### config.mk
export PLATFORM = ihp-sg13g2
export DESIGN_NAME = seg7_scan_decoder
export DESIGN_NICKNAME = d
export VERILOG_FILES = /design/src/rtl/seg7_scan_decoder_pkg.sv /design/src/rtl/seg7_pattern_decode.sv /design/src/rtl/seg7_scan_decoder.sv
export SDC_FILE = /design/constraint.sdc
export NUM_CORES = 1
export LEC_CHECK = 0
export BUFFER_PORTS_ARGS = -buffer_cell sg13g2_buf_2
export CAP_MARGIN = 15
export CORE_ASPECT_RATIO = 1.1
export CORE_UTILIZATION = 23
export DETAILED_ROUTE_END_ITERATION = 12
export GPL_TIMING_DRIVEN = 0
export MAX_ROUTING_LAYER = Metal4
export REMOVE_ABC_BUFFERS = 1
export SETUP_SLACK_MARGIN = 0.05
export SYNTH_ARGS = -nofsm -noshare
export SYNTH_HDL_FRONTEND = slang
export SYNTH_HIERARCHICAL = 1
export SYNTH_SLANG_ARGS = --single-unit
### constraint.sdc
create_clock -name CLK -period 2.3 [get_ports CLK]
set_input_delay 0.115 -clock CLK [delete_from_list [all_inputs] [get_ports CLK]]
set_output_delay 0.115 -clock CLK [all_outputs]
set_load 0.1 [all_outputs]
### src/rtl/seg7_scan_decoder_pkg.sv
`default_nettype none
// ============================================================================
// seg7_scan_decoder_pkg : shared segment patterns, numeric codes, FSM states
// Rev 1.0
// ============================================================================
package seg7_scan_decoder_pkg;

    // Active-low g..a patterns, shared with the encoder direction
    localparam logic [6:0] SEG_0     = 7'h40;
    localparam logic [6:0] SEG_1     = 7'h79;
    localparam logic [6:0] SEG_2     = 7'h24;
    localparam logic [6:0] SEG_3     = 7'h30;
    localparam logic [6:0] SEG_4     = 7'h19;
    localparam logic [6:0] SEG_5     = 7'h12;
    localparam logic [6:0] SEG_6     = 7'h02;
    localparam logic [6:0] SEG_7     = 7'h78;
    localparam logic [6:0] SEG_8     = 7'h00;
    localparam logic [6:0] SEG_9     = 7'h18;
    localparam logic [6:0] SEG_BLANK = 7'h7F;

    localparam logic [7:0] NUM_BLANK   = 8'd88;
    localparam logic [7:0] NUM_INVALID = 8'd99;

    typedef enum logic [1:0] {
        ST_IDLE  = 2'd0,
        ST_TRACK = 2'd1,
        ST_HOLD  = 2'd2
    } scan_state_t;

endpackage : seg7_scan_decoder_pkg
`default_nettype wire

### src/rtl/seg7_pattern_decode.sv
`default_nettype none
// ============================================================================
// seg7_pattern_decode : active-low 7-segment pattern -> numeric code + known flag
// Rev 1.0
// ============================================================================
module seg7_pattern_decode
    import seg7_scan_decoder_pkg::*;
(
    input  logic [6:0] seg,
    output logic [7:0] num,
    output logic       known
);

    always_comb begin
        num   = NUM_INVALID;
        known = 1'b1;
        case (seg)
            SEG_0:     num = 8'd0;
            SEG_1:     num = 8'd1;
            SEG_2:     num = 8'd2;
            SEG_3:     num = 8'd3;
            SEG_4:     num = 8'd4;
            SEG_5:     num = 8'd5;
            SEG_6:     num = 8'd6;
            SEG_7:     num = 8'd7;
            SEG_8:     num = 8'd8;
            SEG_9:     num = 8'd9;
            SEG_BLANK: num = NUM_BLANK;
            default: begin
                num   = NUM_INVALID;
                known = 1'b0;
            end
        endcase
    end

endmodule : seg7_pattern_decode
`default_nettype wire

### src/rtl/seg7_scan_decoder.sv
`default_nettype none
// ============================================================================
// seg7_scan_decoder : debounces a multiplexed active-low 7-segment bus and
//                     recovers one decoded value plus decimal point per digit
// Rev 1.0
// ============================================================================
module seg7_scan_decoder
    import seg7_scan_decoder_pkg::*;
#(
    parameter int N_DIGITS      = 6,
    parameter int STABLE_CYCLES = 4
) (
    input  logic                  CLK,
    input  logic                  RESET_N,
    input  logic [7:0]            HEX,
    input  logic [N_DIGITS-1:0]   DIG_SEL,
    input  logic                  ERR_CLR,
    output logic [8*N_DIGITS-1:0] NUM_OUT,
    output logic [N_DIGITS-1:0]   DP_OUT,
    output logic                  UPD,
    output logic [2:0]            UPD_IDX,
    output logic                  ERR_SEG,
    output logic                  ERR_SEL
);

    localparam int CNT_W = $clog2(STABLE_CYCLES + 1);
    localparam int SMP_W = N_DIGITS + 8;
    localparam logic [SMP_W-1:0] SAMPLE_RST = {{N_DIGITS{1'b0}}, 8'hFF};
    localparam logic [CNT_W-1:0] CNT_MAX    = CNT_W'(STABLE_CYCLES);

    logic [SMP_W-1:0]             sync1, sync2, prev;
    logic [CNT_W-1:0]             cnt, cnt_next;
    scan_state_t                  state;
    logic [N_DIGITS-1:0][7:0]     slots;
    logic [N_DIGITS-1:0]          dp_q;

    logic [N_DIGITS-1:0] sel;
    logic [7:0]          hex_s;
    logic                sel_multi, one_hot, changed, commit, differs;
    logic [2:0]          slot_idx;
    logic [7:0]          dec_num;
    logic                dec_known;
    logic                dp_new;

    assign sel       = sync2[SMP_W-1:8];
    assign hex_s     = sync2[7:0];
    assign sel_multi = (sel & (sel - N_DIGITS'(1))) != '0;
    assign one_hot   = (|sel) && !sel_multi;
    assign changed   = (sync2 != prev);
    assign dp_new    = ~hex_s[7];

    always_comb begin
        cnt_next = cnt;
        if (changed || !one_hot) begin
            cnt_next = '0;
        end else if (cnt != CNT_MAX) begin
            cnt_next = cnt + CNT_W'(1);
        end
    end

    // Commit fires exactly once per stable run, on the edge the count saturates
    assign commit = (state == ST_TRACK) && one_hot && !changed && (cnt_next == CNT_MAX);

    always_comb begin
        slot_idx = '0;
        for (int i = 0; i < N_DIGITS; i++) begin
            if (sel[i]) begin
                slot_idx = 3'(i);
            end
        end
    end

    seg7_pattern_decode u_decode (
        .seg   (hex_s[6:0]),
        .num   (dec_num),
        .known (dec_known)
    );

    assign differs = (slots[slot_idx] != dec_num) || (dp_q[slot_idx] != dp_new);

    always_ff @(posedge CLK or negedge RESET_N) begin
        if (!RESET_N) begin
            sync1   <= SAMPLE_RST;
            sync2   <= SAMPLE_RST;
            prev    <= SAMPLE_RST;
            cnt     <= '0;
            state   <= ST_IDLE;
            slots   <= {N_DIGITS{NUM_BLANK}};
            dp_q    <= '0;
            UPD     <= 1'b0;
            UPD_IDX <= '0;
            ERR_SEG <= 1'b0;
            ERR_SEL <= 1'b0;
        end else begin
            sync1 <= {DIG_SEL, HEX};
            sync2 <= sync1;
            prev  <= sync2;
            cnt   <= cnt_next;
            UPD   <= 1'b0;

            case (state)
                ST_IDLE: begin
                    if (one_hot) state <= ST_TRACK;
                end
                ST_TRACK: begin
                    if (!one_hot)    state <= ST_IDLE;
                    else if (commit) state <= ST_HOLD;
                end
                ST_HOLD: begin
                    if (changed) state <= one_hot ? ST_TRACK : ST_IDLE;
                end
                default: state <= ST_IDLE;
            endcase

            if (commit && differs) begin
                slots[slot_idx] <= dec_num;
                dp_q[slot_idx]  <= dp_new;
                UPD             <= 1'b1;
                UPD_IDX         <= slot_idx;
            end

            // A new error in the same cycle as ERR_CLR keeps the flag set
            ERR_SEG <= (commit && !dec_known) || (ERR_SEG && !ERR_CLR);
            ERR_SEL <= sel_multi || (ERR_SEL && !ERR_CLR);
        end
    end

    assign NUM_OUT = slots;
    assign DP_OUT  = dp_q;

endmodule : seg7_scan_decoder
`default_nettype wire
Word level (Yosys, flattened, before mapping)
Cells that the tools add are included.
Widths: inputs -> output; s select.

storage, ports and cells
  register bits after elaboration = 107
  input port bits = 17
  output and inout port bits = 60
  word-level logic and storage cells = 92

cells by class
  add/subtract/negate cells = 2
  $lt $le $gt $ge = 2
  equal/unequal tests = 20
  muxes and demuxes = 26
  bitwise operators = 2
  reductions and logical operators = 24

operators by type and width
  operator             count
  $pmux 7 s11          1
  $bwmux 48            1
  $eq 7x7->1 const B   4
  $bmux 8 s3           1
  $demux 8 s3          1
  $eq 7x5->1 const B   3
  $mux 3               6
  $mux 8               2
  $eq 7x6->1 const B   2
  $ne 14x14->1         1
  $reduce_or 11->1     1
  $logic_and 1x1->1    9
  $mux 2               4
  $ne 8x8->1           1
  $eq 7x2->1 const B   1
  $logic_not 7->1      1
  $and 6x6->6          1
  $bwmux 6             1
  $mux 1               6
  $ne 3x3->1 const B   2
  $pmux 2 s3           1
  $reduce_bool 6->1    1
  $reduce_or 6->1      1
  $sub 6x1->6 const B  1
  other kinds (15)     23

Longest topological paths before layout
Gate-level depths: netlist of the first run.

  depth in word-level cells = 13
  gate-level depth with buffers = 15
  mapped depth without buffers = 13

By module
The synthesis of the first run kept the hierarchy.

by module, submodules not included
  module               times used  cells an instance  area an instance (um^2)  seq. area each (um^2)
  seg7_scan_decoder    1           438                9153.3                   5241.8
  seg7_pattern_decode  1           42                 404.6                    0.0

Worst setup path after synthesis of the first run
No wires, ideal clock.

  path kind = register to register
  from = register sync2[3]
  to = register UPD_IDX[2]
  library setup time = 126 ps
  arrival = 2168 ps
  required time = 2174 ps
  slack = 6 ps
  stages on the path, launching flop included = 16
  buffers on the path = 2
  clock period less this slack = 2294 ps
  cells stage by stage = dfrbpq_1 > inv_1 > xnor2_1 > and2_1 > a221oi_1 > nand3_1 > nand2_1 > buf_1 > a221oi_1 > nor2b_1 > nor4_1 > nand4_1 > nor4_2 > or2_1 > buf_8 > mux2_1

between the ends
  elaborated cells between the ends (all ways) = 22
  classes of those cells = eq/ne: 13; mux: 2; reduce/logical: 7

RTL lines
  element                                   line                       RTL
  start: declaration                        seg7_scan_decoder.sv:31    logic [SMP_W-1:0] sync1, sync2, prev;
  start signal: assignment                  seg7_scan_decoder.sv:96    sync2 <= sync1;
  $eq 7x7->1, or another cell as far along  seg7_pattern_decode.sv:17  case (seg)
  $pmux 7 s11 (*)                           seg7_pattern_decode.sv:17
  named net dec_num[0]                      seg7_scan_decoder.sv:41    logic [7:0] dec_num;
  $ne 8x8->1 (*)                            seg7_scan_decoder.sv:79    assign differs = (slots[slot_idx] != dec_num) || (dp_q[slot_idx] != dp_new);
  $logic_or 1x1->1 (*)                      seg7_scan_decoder.sv:79
  $logic_and 1x1->1 (*)                     seg7_scan_decoder.sv:115   if (commit && differs) begin
  end signal: assignment                    seg7_scan_decoder.sv:119   UPD_IDX <= slot_idx;
  end: declaration                          seg7_scan_decoder.sv:21    output logic [2:0] UPD_IDX,

The timed path passes the listed nets; every way through them passes the cells marked *.
A chain may end at the register's enable or synchronous reset.

Worst setup path after layout of the first run
  from = register sync2[0]
  to = register UPD_IDX[2]

The elaborated chain is that of the path after synthesis.

==> summary.txt, run 1 <==
Power and ir drop
  • Pwr dens: 377 nW/um^2
  • Worst ir drop on vdd: 0.00387 V
  • Leak: 1.91 uW

STA
  • RSZ-0062 raised after global routing: yes
  • Slew headroom: 86.1%
  • Max Fclk: 424 MHz
  • Post-route minimum period: 2.36 ns
  • Worst Tran Pin Value: 0.348 ns
  • Setup WS post-layout: -0.0596 ns
  • Post-route setup TNS: -0.596 ns
  • Max-slew violations: 0
  • Count of final hold-check violations: 0
  • # setup viols final: 53
  • Crit share post-route: 103%
  • Max-fanout violation count: 1
  • Clock skew: 0.00716 ns

Synthesis
  • Syn_area_per_cell: 19.9 sq um
  • Prevailing post-synth register cell: dfrbpq_1
  • Synthesized netlist cell count: 480
  • YS warnings: 4
  • Mapped Area: 9560 sq um
  • Synth cell types: 36
  • Sequential cell area fraction in the yosys report: 54.8%
  • FF+latch count, synth: 107

Run status
  • Failing checks: fanout limit, setup timing
  • Status: complete, but fails checks

Setup path
  • Nature of the critical path startpoint: flip-flop
  • Crit path largest cell delay: 0.25 ns
  • CP max stage cell: or4_2
  • Worst path arrival time: 2.54 ns
  • WP buf/inv: 5
  • Worst Setup End Kind: flip-flop
  • Crit-path most repeated cell: buf_8
  • Critical path's top delay family: simple AND/OR/NAND/NOR gates
  • Setup CP Type: flip-flop to flip-flop
  • Worst Path Max Fanout: 7
  • Worst EP required: 2.48 ns
  • Crit path cell chain: inv_4 -> or4_2 -> o21ai_1 -> a221oi_1 -> nand3_1 -> buf_2 -> nand2_2 -> buf_8 -> a22oi_1 -> nand2b_1 -> and3_1 -> nand4_1 -> nor4_2 -> buf_8 -> buf_1 -> or2_1 -> mux2_1

Layout
  • Share of layout cells above drive strength 1: 24.8%
  • ANT cells: 0
  • Most common cell after layout, fill and taps aside: dfrbpq_1
  • # fillers: 2723
  • Register Area: 5250 sq um
  • Most frequent cells in the layout: dfrbpq_1 (100), buf_2 (94), mux2_1 (66), inv_1 (56), buf_1 (47)
  • Final nets: 650
  • Final Util: 28.3%
  • Area of the multi-input gates: 3540 sq um
  • Area Growth Syn to Fin: 21.4%

Placement
  • Dpl hpwl: 17.0 mm
  • I/O Buffers: 76
  • Routability cong.: 0.592

Floorplan
  • # rows: 56
  • Tap cells: 0
  • Initial Util: 23.3%
  • Die X-Extent: 229 um
  • IO Count: 77
  • Core Region: 41000 sq um
  • Die ar.: 57100 sq um
  • Die Ht: 249 um

Run
  • Max-cap viol count: 0

Clock tree
  • Num CTS Buffers: 17
  • Htree depth: 4
  • Reg clk slew, reported paths: 0.03 ns
  • Clock Sink Count: 107
  • Worst-skew pair later-pin latency: 0.30 ns
  • Max Root-Sink Buffers: 2
  • TritonCTS clock tree: done
  • Root Buffer: buf_8

Routing
  • Via density: 6.45
  • DRC violations left: 0
  • Final wirelength: 21.7 mm
  • WL/cell: 34.1 um
  • Drt pass-1 iters: 4
  • Via count: 4100
  • Final ANT Viol Nets: 0
  • Drt initial violations: 276

GRT
  • Gr ovfl total: 0
  • Pin count of the biggest net entering global routing: 17
  • Vias in the first global route: 4157
  • Total GRT Usage: 6.98%
  • First-pass GRT wire length: 31.5 mm
  • Initial antenna violation count: 0

Worst hold path
  • Hold WC Path Type: flip-flop to flip-flop
metrics by stage:
step / instances / setup WS (ns) / cell area, sq um / hold WS, ns / total power (uW)
after global placement: 524 / -0.624 / 9750 / 0.185 / 2760
after global routing: 636 / -0.139 / 11600 / 0.197 / 4500
after floorplan: 448 / 0.0179 / 9060 / 0.147 / 2680
after CTS: 633 / -0.0279 / 11500 / 0.193 / 4400
final: 636 / -0.0596 / 11600 / 0.191 / 4380
after detailed placement: 574 / -0.743 / 10100 / 0.184 / 2780
routing by layer:
layer   vias to the layer above  track usage [%]  wire (um)
Metal4                        0            0.257       1470
Metal1                     2051                -          -
Metal5                        -                -          0
Metal2                     1858             12.8      11100
Metal3                      191             7.70       9110
cell families after synthesis:
kind of cell	after synthesis	synth area share, %
xor gates and xnor gates	22	3.34
other	1	0.0759
AOI/OAI and AO/OA	69	8.14
buffers and inverters	92	8.62
DFF	107	54.8
muxes	66	12.5
and+or+nand+nor	123	12.5
path summary, 6_finish.rpt:
kind	from	end	slack [ns]	cells past startpoint
setup / recovery	sync2[0]$_DFF_PN1_	UPD_IDX[2]$_DFFE_PN0P_	-0.06	17
hold / removal	sync1[7]$_DFF_PN1_	sync2[7]$_DFF_PN1_	0.19	0
setup reg to reg	sync2[0]$_DFF_PN1_	UPD_IDX[2]$_DFFE_PN0P_	-0.06	17
hold reg to reg	sync1[7]$_DFF_PN1_	sync2[7]$_DFF_PN1_	0.19	0
max in group asynchronous	RESET_N	NUM_OUT[40]$_DFFE_PN0P_	1.04	6
min in group asynchronous	RESET_N	NUM_OUT[4]$_DFFE_PN1P_	0.38	3
worst register-to-register path, stage by stage (launching register included):
cell      delay [ns]
dfrbpq_2        0.21
inv_4           0.04
or4_2           0.25
o21ai_1         0.06
a221oi_1        0.12
nand3_1         0.08
buf_2           0.09
nand2_2         0.09
buf_8           0.11
a22oi_1         0.09
nand2b_1        0.09
and3_1          0.12
nand4_1         0.17
nor4_2          0.24
buf_8           0.14
buf_1           0.07
or2_1           0.10
mux2_1          0.17
state kept, by name (all words and copies together) (netlist names):
name,flops
prev,14
sync1,14
state,2
ERR_SEG,1
DP_OUT,6
cnt,3
ERR_SEL,1
NUM_OUT,48
UPD,1
sync2,14
UPD_IDX,3
final cells by class:
cell class / count / area share [%]
Clock inverter: 5 / 0.234
Inverter: 60 / 3.11
Tie cell: 1 / 0.0625
Clock buffer: 17 / 6.46
Sequential cell: 107 / 45.3
Timing Repair Buffer: 166 / 14.3
Multi-Input combinational cell: 280 / 30.5
synthesized netlist by cell type (all sizes together) (13+ instances only):
cell type | n | area (sq um)
mux2 | 66 | 1200
nor2 | 18 | 131
nand2 | 13 | 94.3
buf | 32 | 495
xor2 | 14 | 203
dfrbpq | 107 | 5240
a21oi | 14 | 127
nor3 | 20 | 225
inv | 60 | 328
o21ai | 18 | 163
a221oi | 21 | 305
nand3 | 13 | 118
where the power goes:
| part | switching, uW | internal (uW) |
|---|---|---|
| registers | 16.6 | 2530 |
| logic | 150 | 101 |
| clock network | 537 | 1050 |
| total | 704 | 3670 |
repair_timing:
action,4_1_cts,5_1_grt
gates resized for setup,61,15
hold endpoints to repair,15,0
setup buffers,23,3
cloned,0,0
setup endpoints to repair,58,58
hold buffers,15,0
pin swaps,17,9
Power figures use the tool's default switching activity.
==> run 2: changes to the inputs <==
--- a/config.mk
+++ b/config.mk
@@ -7,14 +7,16 @@
 export LEC_CHECK = 0
 export BUFFER_PORTS_ARGS = -buffer_cell sg13g2_buf_2
 export CAP_MARGIN = 15
+export CELL_PAD_IN_SITES_DETAIL_PLACEMENT = 0
+export CELL_PAD_IN_SITES_GLOBAL_PLACEMENT = 1
 export CORE_ASPECT_RATIO = 1.1
 export CORE_UTILIZATION = 23
 export DETAILED_ROUTE_END_ITERATION = 12
 export GPL_TIMING_DRIVEN = 0
 export MAX_ROUTING_LAYER = Metal4
+export PLACE_DENSITY_LB_ADDON = 0.1
 export REMOVE_ABC_BUFFERS = 1
 export SETUP_SLACK_MARGIN = 0.05
 export SYNTH_ARGS = -nofsm -noshare
 export SYNTH_HDL_FRONTEND = slang
-export SYNTH_HIERARCHICAL = 1
 export SYNTH_SLANG_ARGS = --single-unit
==> summary.txt, run 2 <==
Run status
  • Status: complete, but fails checks
  • Failing checks: fanout limit

Layout
  • Most common cell after layout, fill and taps aside: dfrbpq_1
  • Max FFs per register: 42 (-13%)
  • Share of layout cells above drive strength 1: 24.5% (-0.31 points)
  • ANT cells: 0 (unchanged)
  • # fillers: 2595 (-4.7%)
  • Final nets: 599 (-7.8%)
  • Final Util: 28.4% (+0.16 points)
  • Fin cells: 591 (-7.1%)
  • Most frequent cells in the layout: dfrbpq_1 (98), buf_2 (79), mux2_1 (50), inv_1 (44), buf_1 (38)
  • Area Growth Syn to Fin: 21.4% (about the same)

Synthesis
  • YS warnings: 1 (-3)
  • Synthesized netlist cell count: 449 (-6.5%)
  • Synth top area share: 55.1% (+0.31 points)
  • Sequential cell area fraction in the yosys report: 55.1% (+0.31 points)
  • Compound-Gate Fraction of Synth Area: 7.22% (-0.92 points)
  • Synth area leader: dfrbpq_1
  • Mapped Area: 8970 sq um (-6.1%)
  • Mux cell area share after synthesis: 10.1% (-2.4 points)
  • Top post-synthesis cells by count: dfrbpq_1 (101), mux2_1 (50), inv_1 (33)
  • FF+latch count, synth: 101 (-5.6%)
  • Post-synthesis xor/xnor area fraction: 3.40% (+0.056 points)
  • Synth cell types: 36 (unchanged)
  • Top post-synthesis cells by area: dfrbpq_1 (55%), mux2_1 (10%), buf_8 (2.9%)
  • Main combinational cell family by area after synthesis: simple AND/OR/NAND/NOR gates
  • Top-count cell post-synth: dfrbpq_1
  • Simple-gate share of the synthesized area: 15.3% (+2.9 points)
  • Prevailing post-synth register cell: dfrbpq_1
  • Syn_area_per_cell: 20.0 sq um (+0.35%)

Clock tree
  • Clock Sink Count: 101 (-5.6%)
  • TritonCTS clock tree: done
  • Htree depth: 4 (unchanged)
  • Reg clk slew, reported paths: 0.03 ns (about the same)
  • Worst-skew pair later-pin latency: 0.30 ns (about the same)
  • Root Buffer: buf_8
  • Num CTS Buffers: 17 (unchanged)
  • Max Root-Sink Buffers: 2 (unchanged)

Power and ir drop
  • Sequential share of power: 56.8% (-1.3 points)
  • Worst ir drop on vdd: 0.0128 V (+230%)
  • Internal cell power: 3530 uW (-4.0%)
  • Combinational Power Share: 5.3% (-0.4 points)
  • Clock share of power: 37.9% (+1.7 points)
  • Pwr dens: 389 nW/um^2 (+3.0%)
  • Leak: 1.77 uW (-7.3%)
  • Sw frac: 16.7% (+0.59 points)
  • Sw Pwr: 706 uW (+0.20%)

Floorplan
  • Die ar.: 54100 sq um (-5.2%)
  • Die X-Extent: 223 um (-2.6%)
  • IO Count: 77 (unchanged)
  • Tap cells: 0 (unchanged)
  • # rows: 54 (-3.6%)
  • Initial Util: 23.4% (+0.14 points)
  • Core Region: 38300 sq um (-6.7%)
  • Die Ht: 242 um (-2.7%)

STA
  • Max-fanout violation count: 1 (unchanged)
  • Max-slew violations: 0 (unchanged)
  • Post-route setup TNS: 0 ns (+0.596 ns)
  • RSZ-0062 raised after global routing: yes
  • Slew headroom: 82.6% (-3.5 points)
  • Post-route minimum period: 2.14 ns (-0.220 ns)
  • # setup viols final: 0 (-100%)
  • Crit share post-route: 93.0% (-9.6 points)
  • Max Fclk: 467 MHz (+10%)
  • Clock skew: 0.00662 ns (-0.000548 ns)
  • Worst Tran Pin Value: 0.436 ns (+0.0875 ns)
  • Hold WS: 0.0406 ns (-0.151 ns)
  • Count of final hold-check violations: 0 (unchanged)

GRT
  • Initial antenna violation count: 0 (unchanged)
  • Total GRT Usage: 7.50% (+0.53 points)
  • Gr ovfl total: 0 (unchanged)
  • Vias in the first global route: 4095 (-1.5%)
  • First-pass GRT wire length: 31.5 mm (+0.11%)
  • Pin count of the biggest net entering global routing: 17 (unchanged)

Placement
  • Dpl cells: 526 (-8.4%)
  • Routability cong.: 0.619 (+4.5%)
  • I/O Buffers: 70 (-7.9%)
  • Dpl hpwl: 16.5 mm (-3.0%)

Routing
  • Final ANT Viol Nets: 0 (unchanged)
  • Drt initial violations: 116 (-58%)
  • Drt pass-1 iters: 4 (unchanged)
  • Via count: 3608 (-12%)
  • Via density: 6.10 (-5.3%)
  • DRC violations left: 0 (unchanged)
  • WL/cell: 36.9 um (+8.1%)
  • Final wirelength: 21.8 mm (+0.46%)

Setup path
  • Worst EP required: 2.48 ns (about the same)
  • Setup CP Type: flip-flop to flip-flop
  • Worst path arrival time: 2.32 ns (-0.22 ns)
  • Nature of the critical path startpoint: flip-flop
  • Worst Setup End Kind: flip-flop
  • Worst Path Max Fanout: 8 (+1)

Worst hold path
  • Hold WC Path Type: primary input to flip-flop

Run
  • Max-cap viol count: 0 (unchanged)
-- run 2: changes by cell type in the layout (fill, tap and decap cells not counted), sizes merged, moves of 5 or more --
| cell | previous run | this run |
|---|---|---|
| dfrbpq | 107 | 101 |
| o21ai | 18 | 28 |
| nor3 | 20 | 15 |
| inv | 65 | 45 |
| nor2 | 18 | 11 |
| mux2 | 66 | 50 |
| buf | 168 | 153 |
| a21oi | 14 | 19 |
| tielo | 1 | 6 |
| nor2b | 12 | 7 |
| nand3 | 13 | 27 |
| a221oi | 21 | 3 |
-- run 2: final cells by class --
type | count | area (sq um) | share of cell area [%]
repair buffers | 150 | 1590 | 14.6
tie cells | 6 | 43.5 | 0.400
clock buffers | 17 | 749 | 6.88
multi-input cells | 272 | 3310 | 30.4
inverters | 34 | 191 | 1.75
flip-flops and latches | 101 | 4950 | 45.5
clock inverters | 11 | 59.9 | 0.550
-- run 2: worst max-delay path, stage by stage (launching register included) --
cell and delay, ns:
dfrbpq_2 0.21, buf_8 0.10, buf_2 0.12, or2_2 0.23, mux2_1 0.15, o21ai_1 0.09, a21oi_1 0.09, o21ai_1 0.16
nand2b_2 0.14, or3_2 0.25, nor4_2 0.19, buf_8 0.14, mux2_1 0.16
-- run 2: metal layers --
metal | GRT usage [%] | vias up | wire length (um)
Metal1 | - | 1894 | -
Metal2 | 12.3 | 1686 | 10900
Metal5 | - | - | 0
Metal3 | 9.50 | 28 | 10700
Metal4 | 0.0983 | 0 | 215
-- run 2: final timing paths --
kind                                startpoint                     end  slack [ns]  cells past startpoint
setup / recovery           sync2[13]$_DFF_PN0_  NUM_OUT[0]$_DFFE_PN0P_        0.16                     12
hold / removal                         ERR_CLR       ERR_SEL$_DFF_PN0_        0.04                      4
setup reg to reg           sync2[13]$_DFF_PN0_  NUM_OUT[0]$_DFFE_PN0P_        0.16                     12
hold reg to reg            sync1[12]$_DFF_PN0_     sync2[12]$_DFF_PN0_        0.19                      0
max in group asynchronous              RESET_N      sync2[5]$_DFF_PN1_        1.32                      5
min in group asynchronous              RESET_N      sync2[9]$_DFF_PN0_        0.32                      3
-- run 2: cells by family after synthesis --
kind of cell / Yosys count
simple gates: 136
flops: 101
other cells: 1
xor+xnor: 21
mux: 50
buf+inv: 75
compound gates: 65
-- run 2: repair_timing --
action / 4_1_cts / 5_1_grt
pin swaps: 13 / 9
hold buffers: 14 / 0
resized for setup: 28 / 20
endpoints found under the hold margin: 14 / 0
endpoints found under the setup margin: 52 / 51
setup buffers: 18 / 7
-- run 2: power by group through the flow --
stage / combinational (uW) / clock, uW / sequential (uW)
final: 225 / 1610 / 2410
after global routing: 248 / 1700 / 2410
after CTS: 225 / 1650 / 2400
after detailed placement: 197 / 0 / 2420
after global placement: 159 / 0 / 2450
after floorplan: 93.7 / 0 / 2430
-- run 2: through the flow --
step	cell area [sq um]	power [uW]	setup slack (ns)
6_report	10900	4230	0.160
2_1_floorplan	8420	2520	0.155
3_3_place_gp	9050	2600	-0.812
4_1_cts	10700	4280	0.0567
3_5_place_dp	9360	2620	-0.874
5_1_grt	10900	4360	0.0398
==> run 3: changes to the inputs <==
--- a/config.mk
+++ b/config.mk
@@ -13,7 +13,6 @@
 export CORE_UTILIZATION = 23
 export DETAILED_ROUTE_END_ITERATION = 12
 export GPL_TIMING_DRIVEN = 0
-export MAX_ROUTING_LAYER = Metal4
 export PLACE_DENSITY_LB_ADDON = 0.1
 export REMOVE_ABC_BUFFERS = 1
 export SETUP_SLACK_MARGIN = 0.05
==> summary.txt, run 3 (same netlist as run 2, synthesis figures left out) <==
Run status
  • Status: complete, but fails checks
  • Failing checks: fanout limit

Routing
  • Via density: 6.10 (about the same)
  • Final ANT Viol Nets: 0 (unchanged)
  • Drt initial violations: 121 (+4.3%)
  • WL Metal3: 10.7 mm (about the same)
  • DRC violations left: 0 (unchanged)
  • WL/cell: 37.0 um (+0.16%)
  • Metal2 WL: 10.9 mm (-0.24%)
  • Via count: 3601 (-0.19%)
  • Final wirelength: 21.8 mm (about the same)
  • Metal4 routed WL: 247 um (+15%)
  • Drt pass-1 iters: 4 (unchanged)

STA
  • Crit share post-route: 92.9% (-0.18 points)
  • Count of final hold-check violations: 0 (unchanged)
  • RSZ-0062 raised after global routing: yes
  • Post-route minimum period: 2.14 ns (-0.00423 ns)
  • Setup WS post-layout: 0.164 ns (+0.00423 ns)
  • Max-slew violations: 0 (unchanged)
  • Clock skew: 0.00614 ns (-0.000481 ns)
  • Max Fclk: 468 MHz (+0.20%)
  • Post-route setup TNS: 0 ns (unchanged)
  • Hold WS: 0.0373 ns (-0.00325 ns)
  • Slew headroom: 81.8% (-0.84 points)
  • Max-fanout violation count: 1 (unchanged)
  • Worst Tran Pin Value: 0.457 ns (+0.0211 ns)
  • # setup viols final: 0 (unchanged)

Clock tree
  • Max Root-Sink Buffers: 2 (unchanged)
  • Clock Sink Count: 101 (unchanged)
  • Reg clk slew, reported paths: 0.03 ns (about the same)
  • Root Buffer: buf_8
  • Htree depth: 4 (unchanged)
  • Worst-skew pair later-pin latency: 0.30 ns (about the same)
  • Num CTS Buffers: 17 (unchanged)
  • TritonCTS clock tree: done

Placement
  • Routability cong.: 0.500 (-19%)
  • Dpl ws: -0.874 ns (unchanged)
  • Post-Place Cell Area: 9360 sq um (unchanged)
  • Dpl hpwl: 16.5 mm (unchanged)
  • I/O Buffers: 70 (unchanged)

Setup path
  • Worst reg2reg startpoint: sync2[13]$_DFF_PN0_
  • CP max stage cell: or3_2
  • Crit path cell chain: buf_8 -> buf_2 -> or2_2 -> mux2_1 -> o21ai_1 -> a21oi_1 -> o21ai_1 -> nand2b_2 -> or3_2 -> nor4_2 -> buf_8 -> mux2_1
  • WP buf/inv: 3 (unchanged)
  • Critical path's top delay family: simple AND/OR/NAND/NOR gates
  • Setup CP Type: flip-flop to flip-flop
  • Worst EP required: 2.48 ns (about the same)
  • Worst Path Max Fanout: 8 (unchanged)
  • Critical path startpoint: sync2[13]$_DFF_PN0_
  • Worst path arrival time: 2.32 ns (about the same)
  • Crit path largest cell delay: 0.25 ns (about the same)
  • Worst Setup End Kind: flip-flop
  • Reg2Reg Setup Slack: 0.16 ns (about the same)
  • Nature of the critical path startpoint: flip-flop

Floorplan
  • Core Region: 38300 sq um (unchanged)
  • # rows: 54 (unchanged)
  • Initial Util: 23.4% (unchanged)
  • Die X-Extent: 223 um (unchanged)
  • Die ar.: 54100 sq um (unchanged)
  • Tap cells: 0 (unchanged)
  • IO Count: 77 (unchanged)
  • Die Ht: 242 um (unchanged)

GRT
  • Gr ovfl total: 0 (unchanged)
  • First-pass GRT wire length: 31.5 mm (-0.23%)
  • Total GRT Usage: 5.40% (-2.1 points)
  • Pin count of the biggest net entering global routing: 17 (unchanged)
  • Initial antenna violation count: 0 (unchanged)
  • Vias in the first global route: 4075 (-0.49%)

Power and ir drop
  • Leak: 1.77 uW (about the same)
  • Tot Pwr: 4230 uW (about the same)
  • Worst ir drop on vdd: 0.0126 V (-1.4%)
  • Pwr dens: 389 nW/um^2 (about the same)

Layout
  • Max FFs per register: 42 (unchanged)
  • # fillers: 2595 (unchanged)
  • Final nets: 598 (-0.17%)
  • Finished Cell Area: 10900 sq um (-0.12%)
  • ANT cells: 0 (unchanged)
  • Most common cell after layout, fill and taps aside: dfrbpq_1
  • Area Growth Syn to Fin: 21.3%
  • Share of layout cells above drive strength 1: 24.6% (+0.042 points)
  • Most frequent cells in the layout: dfrbpq_1 (98), buf_2 (80), mux2_1 (50), inv_1 (44), buf_1 (37)

Worst hold path
  • Hold WC Path Type: primary input to flip-flop
  • Min-delay src: ERR_CLR

Run
  • Max-cap viol count: 0 (unchanged)
run 3: layout make-up:
| class | instances | area, sq um | share of cell area [%] |
|---|---|---|---|
| repair buffers | 149 | 1570 | 14.5 |
| tie cells | 6 | 43.5 | 0.400 |
| clock inverters | 11 | 59.9 | 0.550 |
| flip-flops and latches | 101 | 4950 | 45.5 |
| inverters | 34 | 191 | 1.75 |
| multi-input cells | 272 | 3310 | 30.4 |
| clock buffers | 17 | 749 | 6.89 |
run 3: per-layer routing:
layer | GRT usage (%) | share of wire, % | vias up
Metal1 | - | - | 1886
Metal2 | 12.3 | 50 | 1687
Metal3 | 9.49 | 49 | 28
Metal4 | 0.0983 | 1.1 | 0
Metal5 | 0 | 0 | -
run 3: report_power, final:
part	switching, uW	total (uW)	internal (uW)
clock network	545	1600	1060
logic	141	225	83.4
registers	17.6	2400	2390
total	704	4230	3530
run 3: metrics by stage:
| stage | std cells | utilization [%] |
|---|---|---|
| after CTS | 585 | 28.0 |
| after global routing | 590 | 28.4 |
| final | 590 | 28.4 |
| after global placement | 483 | 23.6 |
| after floorplan | 413 | - |
| after detailed placement | 526 | 24.4 |
run 3: repair_timing:
item / in CTS / in global routing
hold buffers: 14 / 0
setup buffers: 18 / 6
gates resized for setup: 28 / 19
endpoints found under the hold margin: 14 / 0
pin swaps: 13 / 10
endpoints found under the setup margin: 52 / 51
run 3: final timing paths:
| kind | end | cells after the start |
|---|---|---|
| max in group asynchronous | sync2[5]$_DFF_PN1_ | 5 |
| max reg2reg | NUM_OUT[0]$_DFFE_PN0P_ | 12 |
| max | NUM_OUT[0]$_DFFE_PN0P_ | 12 |
| min in group asynchronous | sync2[9]$_DFF_PN0_ | 3 |
| min | ERR_SEL$_DFF_PN0_ | 4 |
| min reg2reg | sync2[1]$_DFF_PN1_ | 0 |
run 3: worst min-delay path: cells and delay by family:
family | cells | cell delay [ns]
buf+inv | 2 | 0.09
simple gates | 1 | 0.04
compound gates | 1 | 0.04
